--- src/rtl/matrix_frame_blitter_if.sv ---
// Classic Wishbone byte-bus bundle used by the frame blitter (master) and its bus slave.
interface matrix_frame_blitter_if #(
  parameter int unsigned ADDRESS_WIDTH = 16,
  parameter int unsigned DATA_WIDTH    = 8
);
  logic [ADDRESS_WIDTH-1:0] adr_o;
  logic [DATA_WIDTH-1:0]    dat_o;
  logic [DATA_WIDTH-1:0]    dat_i;
  logic                     we_o;
  logic                     sel_o;
  logic                     stb_o;
  logic                     cyc_o;
  logic                     ack_i;
  logic [2:0]               cti_o;

  modport master (
    output adr_o, dat_o, we_o, sel_o, stb_o, cyc_o, cti_o,
    input  dat_i, ack_i
  );

  modport slave (
    input  adr_o, dat_o, we_o, sel_o, stb_o, cyc_o, cti_o,
    output dat_i, ack_i
  );
endinterface

--- src/rtl/matrix_frame_blitter.sv ---
// Wishbone master that copies or fills a byte run into the LED matrix frame window,
// optionally synchronised to the end-of-frame pulse, with per-access ack timeout.
module matrix_frame_blitter #(
  parameter int unsigned ADDRESS_WIDTH  = 16,
  parameter int unsigned DATA_WIDTH     = 8,
  parameter int unsigned TIMEOUT_CYCLES = 255
) (
  input  logic                     clk_i,
  input  logic                     rst_n_i,
  input  logic                     start_i,
  input  logic                     mode_i,
  input  logic                     sync_i,
  input  logic                     abort_i,
  input  logic [ADDRESS_WIDTH-1:0] src_adr_i,
  input  logic [ADDRESS_WIDTH-1:0] dst_adr_i,
  input  logic [ADDRESS_WIDTH-1:0] len_i,
  input  logic [DATA_WIDTH-1:0]    fill_i,
  input  logic                     frame_complete_i,
  output logic                     busy_o,
  output logic                     done_o,
  output logic                     err_o,
  matrix_frame_blitter_if.master   wb
);

  localparam int unsigned TmoWidth = $clog2(TIMEOUT_CYCLES + 1);
  localparam logic [TmoWidth-1:0] TmoLast = TmoWidth'(TIMEOUT_CYCLES - 1);
  localparam logic [ADDRESS_WIDTH-1:0] AdrOne = ADDRESS_WIDTH'(1);
  localparam logic [TmoWidth-1:0] TmoOne = TmoWidth'(1);

  typedef enum logic [2:0] {StIdle, StSync, StRd, StWr, StGap, StDone} state_e;

  state_e state_q, state_d;

  logic [ADDRESS_WIDTH-1:0] src_q, src_d, dst_q, dst_d, len_q, len_d, idx_q, idx_d, idx_inc;
  logic [DATA_WIDTH-1:0]    fill_q, fill_d, byte_q, byte_d;
  logic                     mode_q, mode_d, gap_rd_q, gap_rd_d;
  logic [TmoWidth-1:0]      tmo_q, tmo_d;
  logic                     in_bus, acked, timeout;

  logic                     cyc_q, cyc_d, we_q, we_d, sel_q, sel_d;
  logic [ADDRESS_WIDTH-1:0] adr_q, adr_d;
  logic [DATA_WIDTH-1:0]    dat_q, dat_d;
  logic                     busy_q, busy_d, done_q, done_d, err_q, err_d;

  assign in_bus  = (state_q == StRd) || (state_q == StWr);
  // abort wins over a coincident ack
  assign acked   = in_bus && wb.ack_i && !abort_i;
  assign timeout = in_bus && !wb.ack_i && !abort_i && (tmo_q == TmoLast);
  assign idx_inc = idx_q + AdrOne;

  // State register
  always_ff @(posedge clk_i or negedge rst_n_i) begin
    if (!rst_n_i) begin
      state_q <= StIdle;
    end else begin
      state_q <= state_d;
    end
  end

  // Next-state logic
  always_comb begin
    state_d = state_q;
    unique case (state_q)
      StIdle: begin
        if (start_i) begin
          if (len_i == '0) begin
            state_d = StDone;
          end else if (sync_i) begin
            state_d = StSync;
          end else begin
            state_d = mode_i ? StWr : StRd;
          end
        end
      end
      StSync: begin
        if (abort_i) begin
          state_d = StIdle;
        end else if (frame_complete_i) begin
          state_d = mode_q ? StWr : StRd;
        end
      end
      StRd: begin
        if (abort_i) begin
          state_d = StIdle;
        end else if (acked) begin
          state_d = StGap;
        end else if (timeout) begin
          state_d = StDone;
        end
      end
      StWr: begin
        if (abort_i) begin
          state_d = StIdle;
        end else if (acked) begin
          state_d = (idx_inc == len_q) ? StDone : StGap;
        end else if (timeout) begin
          state_d = StDone;
        end
      end
      StGap: begin
        if (abort_i) begin
          state_d = StIdle;
        end else begin
          state_d = gap_rd_q ? StRd : StWr;
        end
      end
      StDone:  state_d = StIdle;
      default: state_d = StIdle;
    endcase
  end

  // Job parameters, byte index, captured read byte and ack timer
  always_comb begin
    src_d    = src_q;
    dst_d    = dst_q;
    len_d    = len_q;
    fill_d   = fill_q;
    mode_d   = mode_q;
    idx_d    = idx_q;
    byte_d   = byte_q;
    gap_rd_d = gap_rd_q;
    // restarts whenever the strobe is low, so it counts from each stb rise
    tmo_d    = in_bus ? tmo_q + TmoOne : '0;
    if (state_q == StIdle && start_i) begin
      src_d  = src_adr_i;
      dst_d  = dst_adr_i;
      len_d  = len_i;
      fill_d = fill_i;
      mode_d = mode_i;
      idx_d  = '0;
    end
    if (state_q == StRd && acked) begin
      byte_d   = wb.dat_i;
      gap_rd_d = 1'b0;
    end
    if (state_q == StWr && acked) begin
      idx_d    = idx_inc;
      gap_rd_d = !mode_q;
    end
  end

  always_ff @(posedge clk_i or negedge rst_n_i) begin
    if (!rst_n_i) begin
      src_q    <= '0;
      dst_q    <= '0;
      len_q    <= '0;
      fill_q   <= '0;
      mode_q   <= 1'b0;
      idx_q    <= '0;
      byte_q   <= '0;
      gap_rd_q <= 1'b0;
      tmo_q    <= '0;
    end else begin
      src_q    <= src_d;
      dst_q    <= dst_d;
      len_q    <= len_d;
      fill_q   <= fill_d;
      mode_q   <= mode_d;
      idx_q    <= idx_d;
      byte_q   <= byte_d;
      gap_rd_q <= gap_rd_d;
      tmo_q    <= tmo_d;
    end
  end

  // Output logic: bus and status outputs are registered from the next state
  always_comb begin
    cyc_d  = (state_d == StRd) || (state_d == StWr);
    we_d   = (state_d == StWr);
    sel_d  = 1'b1;
    adr_d  = adr_q;
    dat_d  = dat_q;
    busy_d = (state_d == StSync) || (state_d == StRd) || (state_d == StWr) ||
             (state_d == StGap);
    done_d = (state_d == StDone);
    err_d  = timeout;
    if (state_d == StRd) begin
      adr_d = src_d + idx_d;
    end else if (state_d == StWr) begin
      adr_d = dst_d + idx_d;
      dat_d = mode_d ? fill_d : byte_d;
    end
  end

  always_ff @(posedge clk_i or negedge rst_n_i) begin
    if (!rst_n_i) begin
      cyc_q  <= 1'b0;
      we_q   <= 1'b0;
      sel_q  <= 1'b0;
      adr_q  <= '0;
      dat_q  <= '0;
      busy_q <= 1'b0;
      done_q <= 1'b0;
      err_q  <= 1'b0;
    end else begin
      cyc_q  <= cyc_d;
      we_q   <= we_d;
      sel_q  <= sel_d;
      adr_q  <= adr_d;
      dat_q  <= dat_d;
      busy_q <= busy_d;
      done_q <= done_d;
      err_q  <= err_d;
    end
  end

  assign wb.cyc_o = cyc_q;
  assign wb.stb_o = cyc_q;
  assign wb.we_o  = we_q;
  assign wb.sel_o = sel_q;
  assign wb.adr_o = adr_q;
  assign wb.dat_o = dat_q;
  assign wb.cti_o = 3'b000;
  assign busy_o   = busy_q;
  assign done_o   = done_q;
  assign err_o    = err_q;

endmodule

--- src/flat_wrapper.sv ---
// flat-port wrapper written by rule: the top's interface ports become plain ports
module matrix_frame_blitter_flat 
#(
  parameter int unsigned ADDRESS_WIDTH  = 16,
  parameter int unsigned DATA_WIDTH     = 8,
  parameter int unsigned TIMEOUT_CYCLES = 255
)
  (clk_i, rst_n_i, start_i, mode_i, sync_i, abort_i, src_adr_i, dst_adr_i, len_i, fill_i, frame_complete_i, busy_o, done_o, err_o, wb_adr_o, wb_dat_o, wb_we_o, wb_sel_o, wb_stb_o, wb_cyc_o, wb_cti_o, wb_dat_i, wb_ack_i);
  matrix_frame_blitter_if #(.ADDRESS_WIDTH(ADDRESS_WIDTH), .DATA_WIDTH(DATA_WIDTH)) wb_i ();
  input  logic clk_i;
  input  logic rst_n_i;
  input  logic start_i;
  input  logic mode_i;
  input  logic sync_i;
  input  logic abort_i;
  input  logic [ADDRESS_WIDTH-1:0] src_adr_i;
  input  logic [ADDRESS_WIDTH-1:0] dst_adr_i;
  input  logic [ADDRESS_WIDTH-1:0] len_i;
  input  logic [DATA_WIDTH-1:0] fill_i;
  input  logic frame_complete_i;
  output logic busy_o;
  output logic done_o;
  output logic err_o;
  output wire logic [$bits(wb_i.adr_o)-1:0] wb_adr_o;
  output wire logic [$bits(wb_i.dat_o)-1:0] wb_dat_o;
  output wire logic [$bits(wb_i.we_o)-1:0] wb_we_o;
  output wire logic [$bits(wb_i.sel_o)-1:0] wb_sel_o;
  output wire logic [$bits(wb_i.stb_o)-1:0] wb_stb_o;
  output wire logic [$bits(wb_i.cyc_o)-1:0] wb_cyc_o;
  output wire logic [$bits(wb_i.cti_o)-1:0] wb_cti_o;
  input wire logic [$bits(wb_i.dat_i)-1:0] wb_dat_i;
  input wire logic [$bits(wb_i.ack_i)-1:0] wb_ack_i;
  assign wb_adr_o = wb_i.adr_o;
  assign wb_dat_o = wb_i.dat_o;
  assign wb_we_o = wb_i.we_o;
  assign wb_sel_o = wb_i.sel_o;
  assign wb_stb_o = wb_i.stb_o;
  assign wb_cyc_o = wb_i.cyc_o;
  assign wb_cti_o = wb_i.cti_o;
  assign wb_i.dat_i = wb_dat_i;
  assign wb_i.ack_i = wb_ack_i;
  matrix_frame_blitter #(.ADDRESS_WIDTH(ADDRESS_WIDTH), .DATA_WIDTH(DATA_WIDTH), .TIMEOUT_CYCLES(TIMEOUT_CYCLES)) u_core (.clk_i(clk_i), .rst_n_i(rst_n_i), .start_i(start_i), .mode_i(mode_i), .sync_i(sync_i), .abort_i(abort_i), .src_adr_i(src_adr_i), .dst_adr_i(dst_adr_i), .len_i(len_i), .fill_i(fill_i), .frame_complete_i(frame_complete_i), .busy_o(busy_o), .done_o(done_o), .err_o(err_o), .wb(wb_i));
endmodule
--- config.mk ---
export PLATFORM = ihp-sg13g2
export DESIGN_NAME = matrix_frame_blitter_flat
export DESIGN_NICKNAME = d
export VERILOG_FILES = /design/src/rtl/matrix_frame_blitter_if.sv /design/src/rtl/matrix_frame_blitter.sv /design/src/flat_wrapper.sv
export SDC_FILE = /design/constraint.sdc
export NUM_CORES = 1
export LEC_CHECK = 0
export BUFFER_PORTS_ARGS = -buffer_cell sg13g2_buf_4
export CAP_MARGIN = 10
export CORE_MARGIN = 22
export CORE_UTILIZATION = 52
export CTS_CLUSTER_SIZE = 7
export DETAILED_ROUTE_END_ITERATION = 8
export MAX_ROUTING_LAYER = Metal4
export PLACE_DENSITY = 0.86
export SYNTH_ARGS = -nofsm -noshare
export SYNTH_HDL_FRONTEND = slang
export SYNTH_SLANG_ARGS = --single-unit
--- constraint.sdc ---
create_clock -name clk_i -period 2.7 [get_ports clk_i]
set_input_delay 0.27 -clock clk_i [delete_from_list [all_inputs] [get_ports clk_i]]
set_output_delay 0.27 -clock clk_i [all_outputs]
set_load 0.05 [all_outputs]
==> results of run 1 <==
==> cells in the mapped netlist, types with 2 or more instances <==
library cell / n / area [µm²]
dfrbpq_1: 122 / 5980
mux2_1: 94 / 1710
nor2_1: 52 / 377
nand2_1: 49 / 356
a21oi_1: 38 / 345
o21ai_1: 34 / 308
xnor2_1: 29 / 421
inv_1: 27 / 147
buf_1: 23 / 167
xor2_1: 15 / 218
nand3_1: 14 / 127
nor4_1: 14 / 152
and2_1: 13 / 118
buf_2: 13 / 118
a22oi_1: 12 / 130
nor3_1: 12 / 109
a21o_1: 11 / 140
nand2b_1: 11 / 99.8
nor2b_1: 10 / 90.7
or2_1: 8 / 72.6
nand4_1: 7 / 76.2
nand3b_1: 6 / 76.2
nor4_2: 5 / 109
a221oi_1: 4 / 58.1
buf_4: 4 / 58.1
mux2_2: 4 / 79.8
and3_1: 3 / 38.1
and4_1: 3 / 43.5
nor3_2: 3 / 49.0
a21oi_2: 2 / 29.0
buf_8: 2 / 47.2
nor2_2: 2 / 21.8
or3_1: 2 / 25.4
==> final cells by class <==
| cell class | instances | area (µm²) |
|---|---|---|
| tie | 4 | 29.0 |
| sequential | 122 | 5980 |
| fill | 901 | 6230 |
| clock buffer | 50 | 1510 |
| timing repair buffer | 277 | 2910 |
| multi-input combinational | 460 | 5520 |
| inverter | 27 | 147 |
| clock inverter | 6 | 32.7 |
==> power by group <==
part | total, mW | internal, mW | switching [mW]
Combinational | 2.88 | 1.41 | 1.48
Sequential | 3.65 | 3.42 | 0.227
Clock | 2.47 | 1.76 | 0.703
==> final timing paths <==
check | from | to | slack (ns) | cells past startpoint
min reg2reg | u_core.wb.adr_o[11] | u_core.wb.adr_o[11] | 0.30 | 2
min | len_i[15] | u_core.len_q[15] | 0.11 | 2
max | u_core.state_q[2] | u_core.wb.adr_o[12] | -0.16 | 22
max in group asynchronous | rst_n_i | u_core.tmo_q[3] | 1.76 | 4
max reg2reg | u_core.state_q[2] | u_core.wb.adr_o[12] | -0.16 | 22
min in group asynchronous | rst_n_i | u_core.idx_q[11] | 0.12 | 1
==> logic make-up (layout without fill, tap and decap cells) <==
family                 count (synthesis)  after routing  share of synthesized area, %
multiplexers                          98             98                          14.9
flip-flops                           122            122                          49.9
other                                  2              4                         0.121
AND/OR/NAND/NOR                      217            217                          16.5
AO/OA/AOI/OAI                        101            101                          8.43
buffers and inverters                 70            360                          4.86
XOR/XNOR                              44             44                          5.33
==> stage by stage <==
stage | std cells | hold WS, ns
global placement | 841 | 0.290
CTS | 926 | 0.0903
finish | 946 | 0.107
floorplan | 656 | 0.283
global route | 946 | 0.0712
detailed placement | 841 | 0.282
==> flip-flops by register name, indices dropped and copies added, names as in the netlist <==
name	flops
u_core.dst_q	16
u_core.wb.dat_o	8
u_core.gap_rd_q	1
u_core.err_o	1
u_core.src_q	16
u_core.wb.sel_o	1
u_core.state_q	3
u_core.len_q	16
u_core.fill_q	8
u_core.wb.we_o	1
u_core.idx_q	16
u_core.byte_q	8
u_core.done_o	1
u_core.tmo_q	8
u_core.mode_q	1
u_core.busy_o	1
u_core.wb.adr_o	16
==> per-layer routing <==
layer	share of wire [%]	GRT usage [%]
Metal4	5.1	0.208
Metal3	40	13.4
Metal2	55	24.7
Metal5	0	-
==> worst max-delay path, delay by kind of cell (launching register included) <==
kind,cells,cell delay [ns]
muxes,1,0.21
DFF,1,0.19
xor gates and xnor gates,1,0.10
buffers and inverters,6,0.64
AOI/OAI and AO/OA,9,1.11
and+or+nand+nor,5,0.49
==> what timing repair did <==
action,in CTS,in global routing
pin swaps,21,17
gates resized for setup,31,12
setup buffers,29,24
hold buffers,0,0
setup endpoints to repair,5,14
==> results.yml, run 1 <==
outcome:
  outcome: "finished with violations"
  violations: "max-fanout violations, negative setup slack"
synth:
  yosys_warnings: 1
  ys_types: 39
  synth_seq_cells: 122
  synth-seq-area-share_pct: 49.9
  synth_flop_cell: "dfrbpq_1"
  syn_area_um2: 12000
  synthCells: 654
  avgSynthCellArea_um2: 18.3
detailed_routing:
  finalWirelength_um: 27000
  dr_wl_metal4_um: 1370
  via_per_inst: 6.36
  first_iter_violations: 455
  remaining_drc_errors: 0
  num_vias: 6015
  wl_metal3_um: 10800
  wire_per_inst_um: 28.6
  firstDrtPassIters: 4
  postRouteAntennaNets: 0
  wl_metal2_um: 14800
placement:
  post-place-ws_ns: -0.259
  dp_hpwl_um: 19500
  io_buffer_count: 102
  dpl_cell_area_um2: 14000
  globalplace.congestion: 0.685
sta:
  relSlewSlack_pct: 78.3
  tightest_slew_ns: 0.544
  rsz0062_at_grt: "true"
  finalSetupTns_ns: -0.766
  hold_viol: 0
  slew_viol_final: 0
  fin_skew_ns: 0.0134
  drv_fanout: 1
  finalSetupViolCount: 7
  fin_crit_ns: 2.86
  fmax_mhz: 350
  final.period_utilization_pct: 106
  timing.final.ws_setup_ns: -0.160
die:
  ioPinCount: 106
  initial_utilization_pct: 53.6
  fp.dieArea_um2: 38400
  core_area_um2: 22400
  n_tap_cell: 0
  fp-row-count: 39
  die_x_um: 196
  die_h_um: 196
clock_tree:
  clk_latency_ns: 0.37
  ctsLongestPathBuffers: 3
  cts-root-buf: "buf_8"
  cts_buffers: 49
  h-tree-depth: 5
  cts.sinks: 122
  cts_tree: "done"
  clkTransAtPathRegs_ns: 0.02
power:
  powerDensity_nw_per_um2: 558
  total_power_mw: 9.00
  vdd_ir_drop_max_v: 0.0113
  leakage_nw: 543
critical_path:
  crit_path_cell_trace: "buf_1 -> nor2b_2 -> a21o_1 -> a22oi_1 -> a221oi_1 -> buf_4 -> mux2_2 -> buf_1 -> nor4_2 -> nor4_2 -> o21ai_1 -> a21oi_2 -> nor3_2 -> o21ai_1 -> a22oi_1 -> buf_2 -> buf_1 -> buf_8 -> nand2_2 -> a21oi_2 -> xnor2_1 -> a21oi_1"
  critPathMaxStageDelay_ns: 0.22
  crit_arrival_ns: 3.10
  cp_common_cell: "buf_1"
  worstPathRequired_ns: 2.94
  crit_slowest_cell: "a221oi_1"
  path_max_fanout: 8
  cp-start-kind: "flip-flop"
  endpoint_kind: "flip-flop"
  worstSetupPathType: "reg -> reg"
layout:
  nets: 1013
  fin_area_um2: 16100
  final_common_cell: "buf_1"
  drive_above_1_share_pct: 23.3
  diodes: 0
  final_core_util_pct: 72.2
  area_growth_syn_to_layout_pct: 34.6
  final_cell_mix: "buf_1, dfrbpq_1, buf_4"
grt:
  antenna_found_initial: 0
  grt.overflow.total: 0
  grt_pass1_vias: 5929
  grt_pass1_wl_um: 41000
  grt.total_usage_pct: 12.8
  grt_max_degree: 17
flow_run:
  drv_cap: 0
hold_path:
  hold_path.class: "in -> reg"
Note: power is estimated with default switching activity, not from simulation.
==> run 2, diff against run 1 <==
CORE_UTILIZATION = 55   (was 52)
PLACE_DENSITY = 0.87   (was 0.86)
clock period = 2.85 ns   (was 2.7 ns; I/O delays follow)
==> results.yml, run 2 (same netlist as run 1, synthesis figures left out) <==
critical_path:
  cp_num_cells: 19
  crit_slowest_cell: "dfrbpq_2"
  crit_family: "simple AND/OR/NAND/NOR gates"
  worstReg2RegStart: "u_core.state_q[1]"
  regToRegSetupSlack_ns: 0.09
  crit_end: "u_core.wb.adr_o[15]"
  crit_path_cell_trace: "nor3_2 -> buf_1 -> nand2_2 -> nand3_1 -> and2_1 -> inv_1 -> or3_1 -> a22oi_1 -> nor4_2 -> o21ai_1 -> a21oi_2 -> nor4_2 -> o21ai_1 -> a22oi_1 -> buf_2 -> a21o_1 -> nand4_1 -> and4_1 -> nor4_2"
  cp_common_cell: "nor4_2"
  endpoint_kind: "flip-flop"
  crit_buf_inv: 3
  r2r_end: "u_core.wb.adr_o[15]"
  crit_path_start: "u_core.state_q[1]"
  reg2reg_depth: 19
  crit_arrival_ns: 2.98
  worstSetupPathType: "reg -> reg"
  cp-start-kind: "flip-flop"
  worstPathRequired_ns: 3.07
  path_max_fanout: 7
  critPathMaxStageDelay_ns: 0.22
detailed_routing:
  first_iter_violations: 342
  remaining_drc_errors: 0
  num_vias: 5618
  wl_metal3_um: 11000
  wl_metal2_um: 13400
  firstDrtPassIters: 4
  via_per_inst: 6.49
  dr_wl_metal4_um: 1020
  postRouteAntennaNets: 0
  wire_per_inst_um: 29.4
  finalWirelength_um: 25500
power:
  internal-power_mw: 6.14
  seq_power_share_pct: 41.4
  pwr-share-comb_pct: 30.8
  swShare_pct: 26.8
  switching_power_mw: 2.25
  powerDensity_nw_per_um2: 543
  clkPwrFrac_pct: 27.8
  vdd_ir_drop_max_v: 0.00576
  leakage_nw: 506
placement:
  post-place-ws_ns: -0.124
  dp_hpwl_um: 18800
  globalplace.congestion: 0.680
  io_buffer_count: 102
clock_tree:
  h-tree-depth: 5
  clkTransAtPathRegs_ns: 0.02
  cts_tree: "done"
  cts_hold_buffers: 0
  cts-root-buf: "buf_8"
  cts_buffers: 49
  clk_latency_ns: 0.36
  cts.sinks: 122
  ctsLongestPathBuffers: 3
sta:
  drv_fanout: 1
  fin_skew_ns: 0.00924
  rsz0062_at_grt: "true"
  relSlewSlack_pct: 79.1
  finalSetupViolCount: 0
  hold_viol: 0
  timing.final.ws_setup_ns: 0.0867
  fin_crit_ns: 2.76
  tightest_slew_ns: 0.525
  fmax_mhz: 362
  finalSetupTns_ns: 0
  slew_viol_final: 0
  final.period_utilization_pct: 97.0
layout:
  area_growth_syn_to_layout_pct: 29.0
  diodes: 0
  final_common_cell: "dfrbpq_1"
  drive_above_1_share_pct: 24.4
  nets: 934
  final_cell_mix: "dfrbpq_1, buf_4, mux2_1"
hold_path:
  min_from: "abort_i"
  hold_path.class: "in -> reg"
grt:
  grt.overflow.total: 0
  grt_pass1_wl_um: 38700
  grt_pass1_vias: 5539
  antenna_found_initial: 0
  grt_max_degree: 17
  grt.total_usage_pct: 12.6
flow_run:
  drv_cap: 0
die:
  ioPinCount: 106
  die_h_um: 192
  fp.dieArea_um2: 36700
  core_area_um2: 21200
  die_x_um: 192
  fp-row-count: 38
  initial_utilization_pct: 56.6
  n_tap_cell: 0
outcome:
  violations: "max-fanout violations"
  outcome: "finished with violations"
[run 2: routing by layer]
metal   global-route usage, %  share of wire (%)  vias to the layer above
Metal1                      -                  -                     2777
Metal2                   23.5                 53                     2640
Metal3                   13.8                 43                      201
Metal4                  0.196                4.0                        0
Metal5                      -                  0                        -
[run 2: per-stage QoR]
stage	utilization [%]	instances	hold slack, ns	power (mW)	area, µm²
after CTS	71.8	844	0.0720	8.32	15200
after global placement	64.3	788	0.285	5.85	13600
after global routing	73.1	866	0.0596	8.71	15500
after floorplan	-	656	0.283	5.24	12000
after detailed placement	64.3	788	0.285	5.95	13600
final	73.1	866	0.0846	8.39	15500
[run 2: layout make-up]
cell class | instances | area [µm²]
clock inverter | 6 | 32.7
multi-input combinational | 460 | 5500
clock buffer | 49 | 1500
tie | 4 | 29.0
fill | 837 | 5700
timing repair buffer | 198 | 2260
inverter | 27 | 147
sequential | 122 | 5990
[run 2: worst min-delay path by stage]
stage                     endpoint  slack [ns]  depth (start not counted)
6_report              u_core.err_o        0.08                          2
4_1_cts               u_core.err_o        0.07                          2
5_1_grt               u_core.err_o        0.06                          2
3_5_place_dp   u_core.wb.adr_o[11]        0.28                          2
2_1_floorplan      u_core.src_q[2]        0.28                          2
3_3_place_gp   u_core.wb.adr_o[11]        0.28                          2
[run 2: power groups by stage]
stage | Combinational (mW) | Sequential (mW) | Clock, mW
after floorplan | 1.56 | 3.69 | 0
after detailed placement | 2.46 | 3.49 | 0
after CTS | 2.50 | 3.48 | 2.34
final | 2.58 | 3.48 | 2.33
after global placement | 2.38 | 3.47 | 0
after global routing | 2.76 | 3.52 | 2.43
[run 2: timing repair]
action | in CTS | in global routing
gates resized for setup | 4 | 29
setup buffers | 1 | 22
endpoints found under the hold margin | 0 | 0
endpoints found under the setup margin | 3 | 12
pin swaps | 2 | 28
==> run 3, diff against run 2 <==
ABC_AREA = 1   (was default)
==> results.yml, run 3 <==
sta:
  fin_crit_ns: 3.60
  finalSetupTns_ns: -6.67
  tightest_slew_ns: 0.391
  drv_fanout: 1
  timing.final.ws_setup_ns: -0.748
  fmax_mhz: 278
  finalSetupViolCount: 13
  relSlewSlack_pct: 84.4
  fin_skew_ns: 0.0161
  final.period_utilization_pct: 126
  hold_viol: 0
  rsz0062_at_grt: "true"
  slew_viol_final: 0
synth:
  synth_top_area_share_pct: 52.0
  synth.top_cells.by_count: "dfrbpq_1, nand2_1, inv_1"
  synthCells: 761
  synth_seq_cells: 122
  synth-seq-area-share_pct: 52.0
  syn_area_um2: 11500
  synth_area_leaders: "dfrbpq_1, nand2_1, inv_1, o21ai_1, nor2_1"
  synth_flop_cell: "dfrbpq_1"
  yosysMostFrequentCell: "dfrbpq_1"
  avgSynthCellArea_um2: 15.1
  ys_types: 27
  yosys.area.top_type: "dfrbpq_1"
  yosys_warnings: 1
grt:
  grt.total_usage_pct: 14.2
  grt_pass1_wl_um: 42500
  grt_pass1_vias: 6343
  antenna_found_initial: 0
  grt.overflow.total: 0
  grt_max_degree: 17
placement:
  io_buffer_count: 102
  dp_cells: 986
  dp_hpwl_um: 17300
  post-place-ws_ns: -0.362
  globalplace.congestion: 0.649
detailed_routing:
  finalWirelength_um: 28600
  via_per_inst: 6.07
  first_iter_violations: 657
  remaining_drc_errors: 0
  firstDrtPassIters: 5
  top_layer: "Metal4"
  wl_metal2_um: 15000
  num_vias: 6622
  postRouteAntennaNets: 0
  dr_wl_metal4_um: 2960
  wl_metal3_um: 10700
  wire_per_inst_um: 26.2
layout:
  instances_no_fill: 1091
  diodes: 0
  final_cell_mix: "buf_1, dfrbpq_1, inv_1"
  final_core_util_pct: 76.8
  drive_above_1_share_pct: 19.6
  num-fill-cells: 750
  area_growth_syn_to_layout_pct: 38.3
  final_common_cell: "buf_1"
  multi_input_area_um2: 4700
  seq_area_um2: 5980
  nets: 1159
critical_path:
  critPathMaxStageDelay_ns: 0.18
  worstPathRequired_ns: 3.09
  worstReg2RegStart: "u_core.idx_q[1]"
  crit_arrival_ns: 3.84
  cp-start-kind: "flip-flop"
  path_max_fanout: 5
  endpoint_kind: "flip-flop"
  regToRegSetupSlack_ns: -0.75
  crit_slowest_cell: "dfrbpq_1"
  reg2reg_depth: 49
  cp_common_cell: "buf_1"
  worstSetupPathType: "reg -> reg"
  r2r_end: "u_core.wb.adr_o[15]"
clock_tree:
  h-tree-depth: 5
  ctsLongestPathBuffers: 3
  cts_tree: "done"
  cts-root-buf: "buf_8"
  clk_latency_ns: 0.37
  clkTransAtPathRegs_ns: 0.02
  cts_buffers: 49
  cts.sinks: 122
power:
  powerDensity_nw_per_um2: 529
  leakage_nw: 463
  vdd_ir_drop_max_v: 0.00671
  total_power_mw: 8.40
outcome:
  outcome: "finished with violations"
  violations: "max-fanout violations, negative setup slack"
die:
  die_x_um: 188
  fp-row-count: 38
  core_area_um2: 20700
  die_h_um: 188
  n_tap_cell: 0
  ioPinCount: 106
  fp.dieArea_um2: 35500
  initial_utilization_pct: 55.5
hold_path:
  min_from: "len_i[5]"
  hold_depth: 3
  hold_path.class: "in -> reg"
  hold_end: "u_core.len_q[5]"
flow_run:
  drv_cap: 0
## run 3: changes by cell type in the layout (fill, tap and decap cells not counted), sizes merged, moves of 9 or more
cell	previous run	this run
a21o	11	0
buf	247	355
inv	33	116
mux2	98	21
nand2	50	136
nand2b	12	45
nand3	14	31
nor2	54	63
nor4	19	3
o21ai	34	60
xnor2	29	14
## run 3: where the power goes
group          total [mW]  switching, mW  internal (mW)
clock                2.35          0.682           1.67
combinational        2.64           1.54           1.09
sequential           3.42          0.201           3.22
total                8.40           2.43           5.97
## run 3: stage by stage
stage,hold slack [ns],cell area (µm²)
finish,0.115,15900
global route,0.103,15900
CTS,0.0944,15600
detailed placement,0.276,13800
global placement,0.274,13800
floorplan,0.255,11500
## run 3: repair_timing
action,4_1_cts,5_1_grt
pin swaps,13,18
cloned,0,0
setup endpoints to repair,12,22
setup buffers,27,35
hold buffers,0,0
gates resized for setup,16,16
## run 3: worst max-delay path by stage
stage                          from                  end  slack [ns]  cells after the start
finish              u_core.idx_q[1]  u_core.wb.adr_o[15]       -0.75                     49
global placement    u_core.idx_q[1]  u_core.wb.adr_o[14]       -0.19                     40
floorplan           u_core.idx_q[1]  u_core.wb.adr_o[14]       -0.17                     35
global route        u_core.idx_q[1]  u_core.wb.adr_o[15]       -1.03                     49
detailed placement  u_core.idx_q[2]  u_core.wb.adr_o[14]       -0.36                     33
CTS                 u_core.idx_q[0]  u_core.wb.adr_o[14]       -0.49                     36
## run 3: critical path, delay by kind of cell, from the launching register on
kind,cells,cell delay [ns]
xor+xnor,1,0.13
simple gates,21,1.17
compound gates,2,0.19
flops,1,0.18
buf+inv,25,1.79
## run 3: cell families after synthesis
group                  count (synthesis)  share of synthesized area (%)
AO/OA/AOI/OAI                        121                           9.85
XOR/XNOR                              26                           3.29
buffers and inverters                143                           7.68
flip-flops                           122                           52.0
multiplexers                          21                           3.32
other                                  2                          0.126
AND/OR/NAND/NOR                      326                           23.7
## run 3: layout make-up
cell class	count	area share, %
clock inverters	6	0.206
clock buffers	49	9.47
repair buffers	306	19.1
multi-input cells	494	29.6
tie cells	4	0.183
flip-flops and latches	122	37.7
inverters	110	3.78
## run 3: layer usage
layer   GRT usage, %  vias to the layer above
Metal5             -                        -
Metal4         0.791                        0
Metal3          14.2                      430
Metal2          27.8                     3023
Metal1             -                     3169
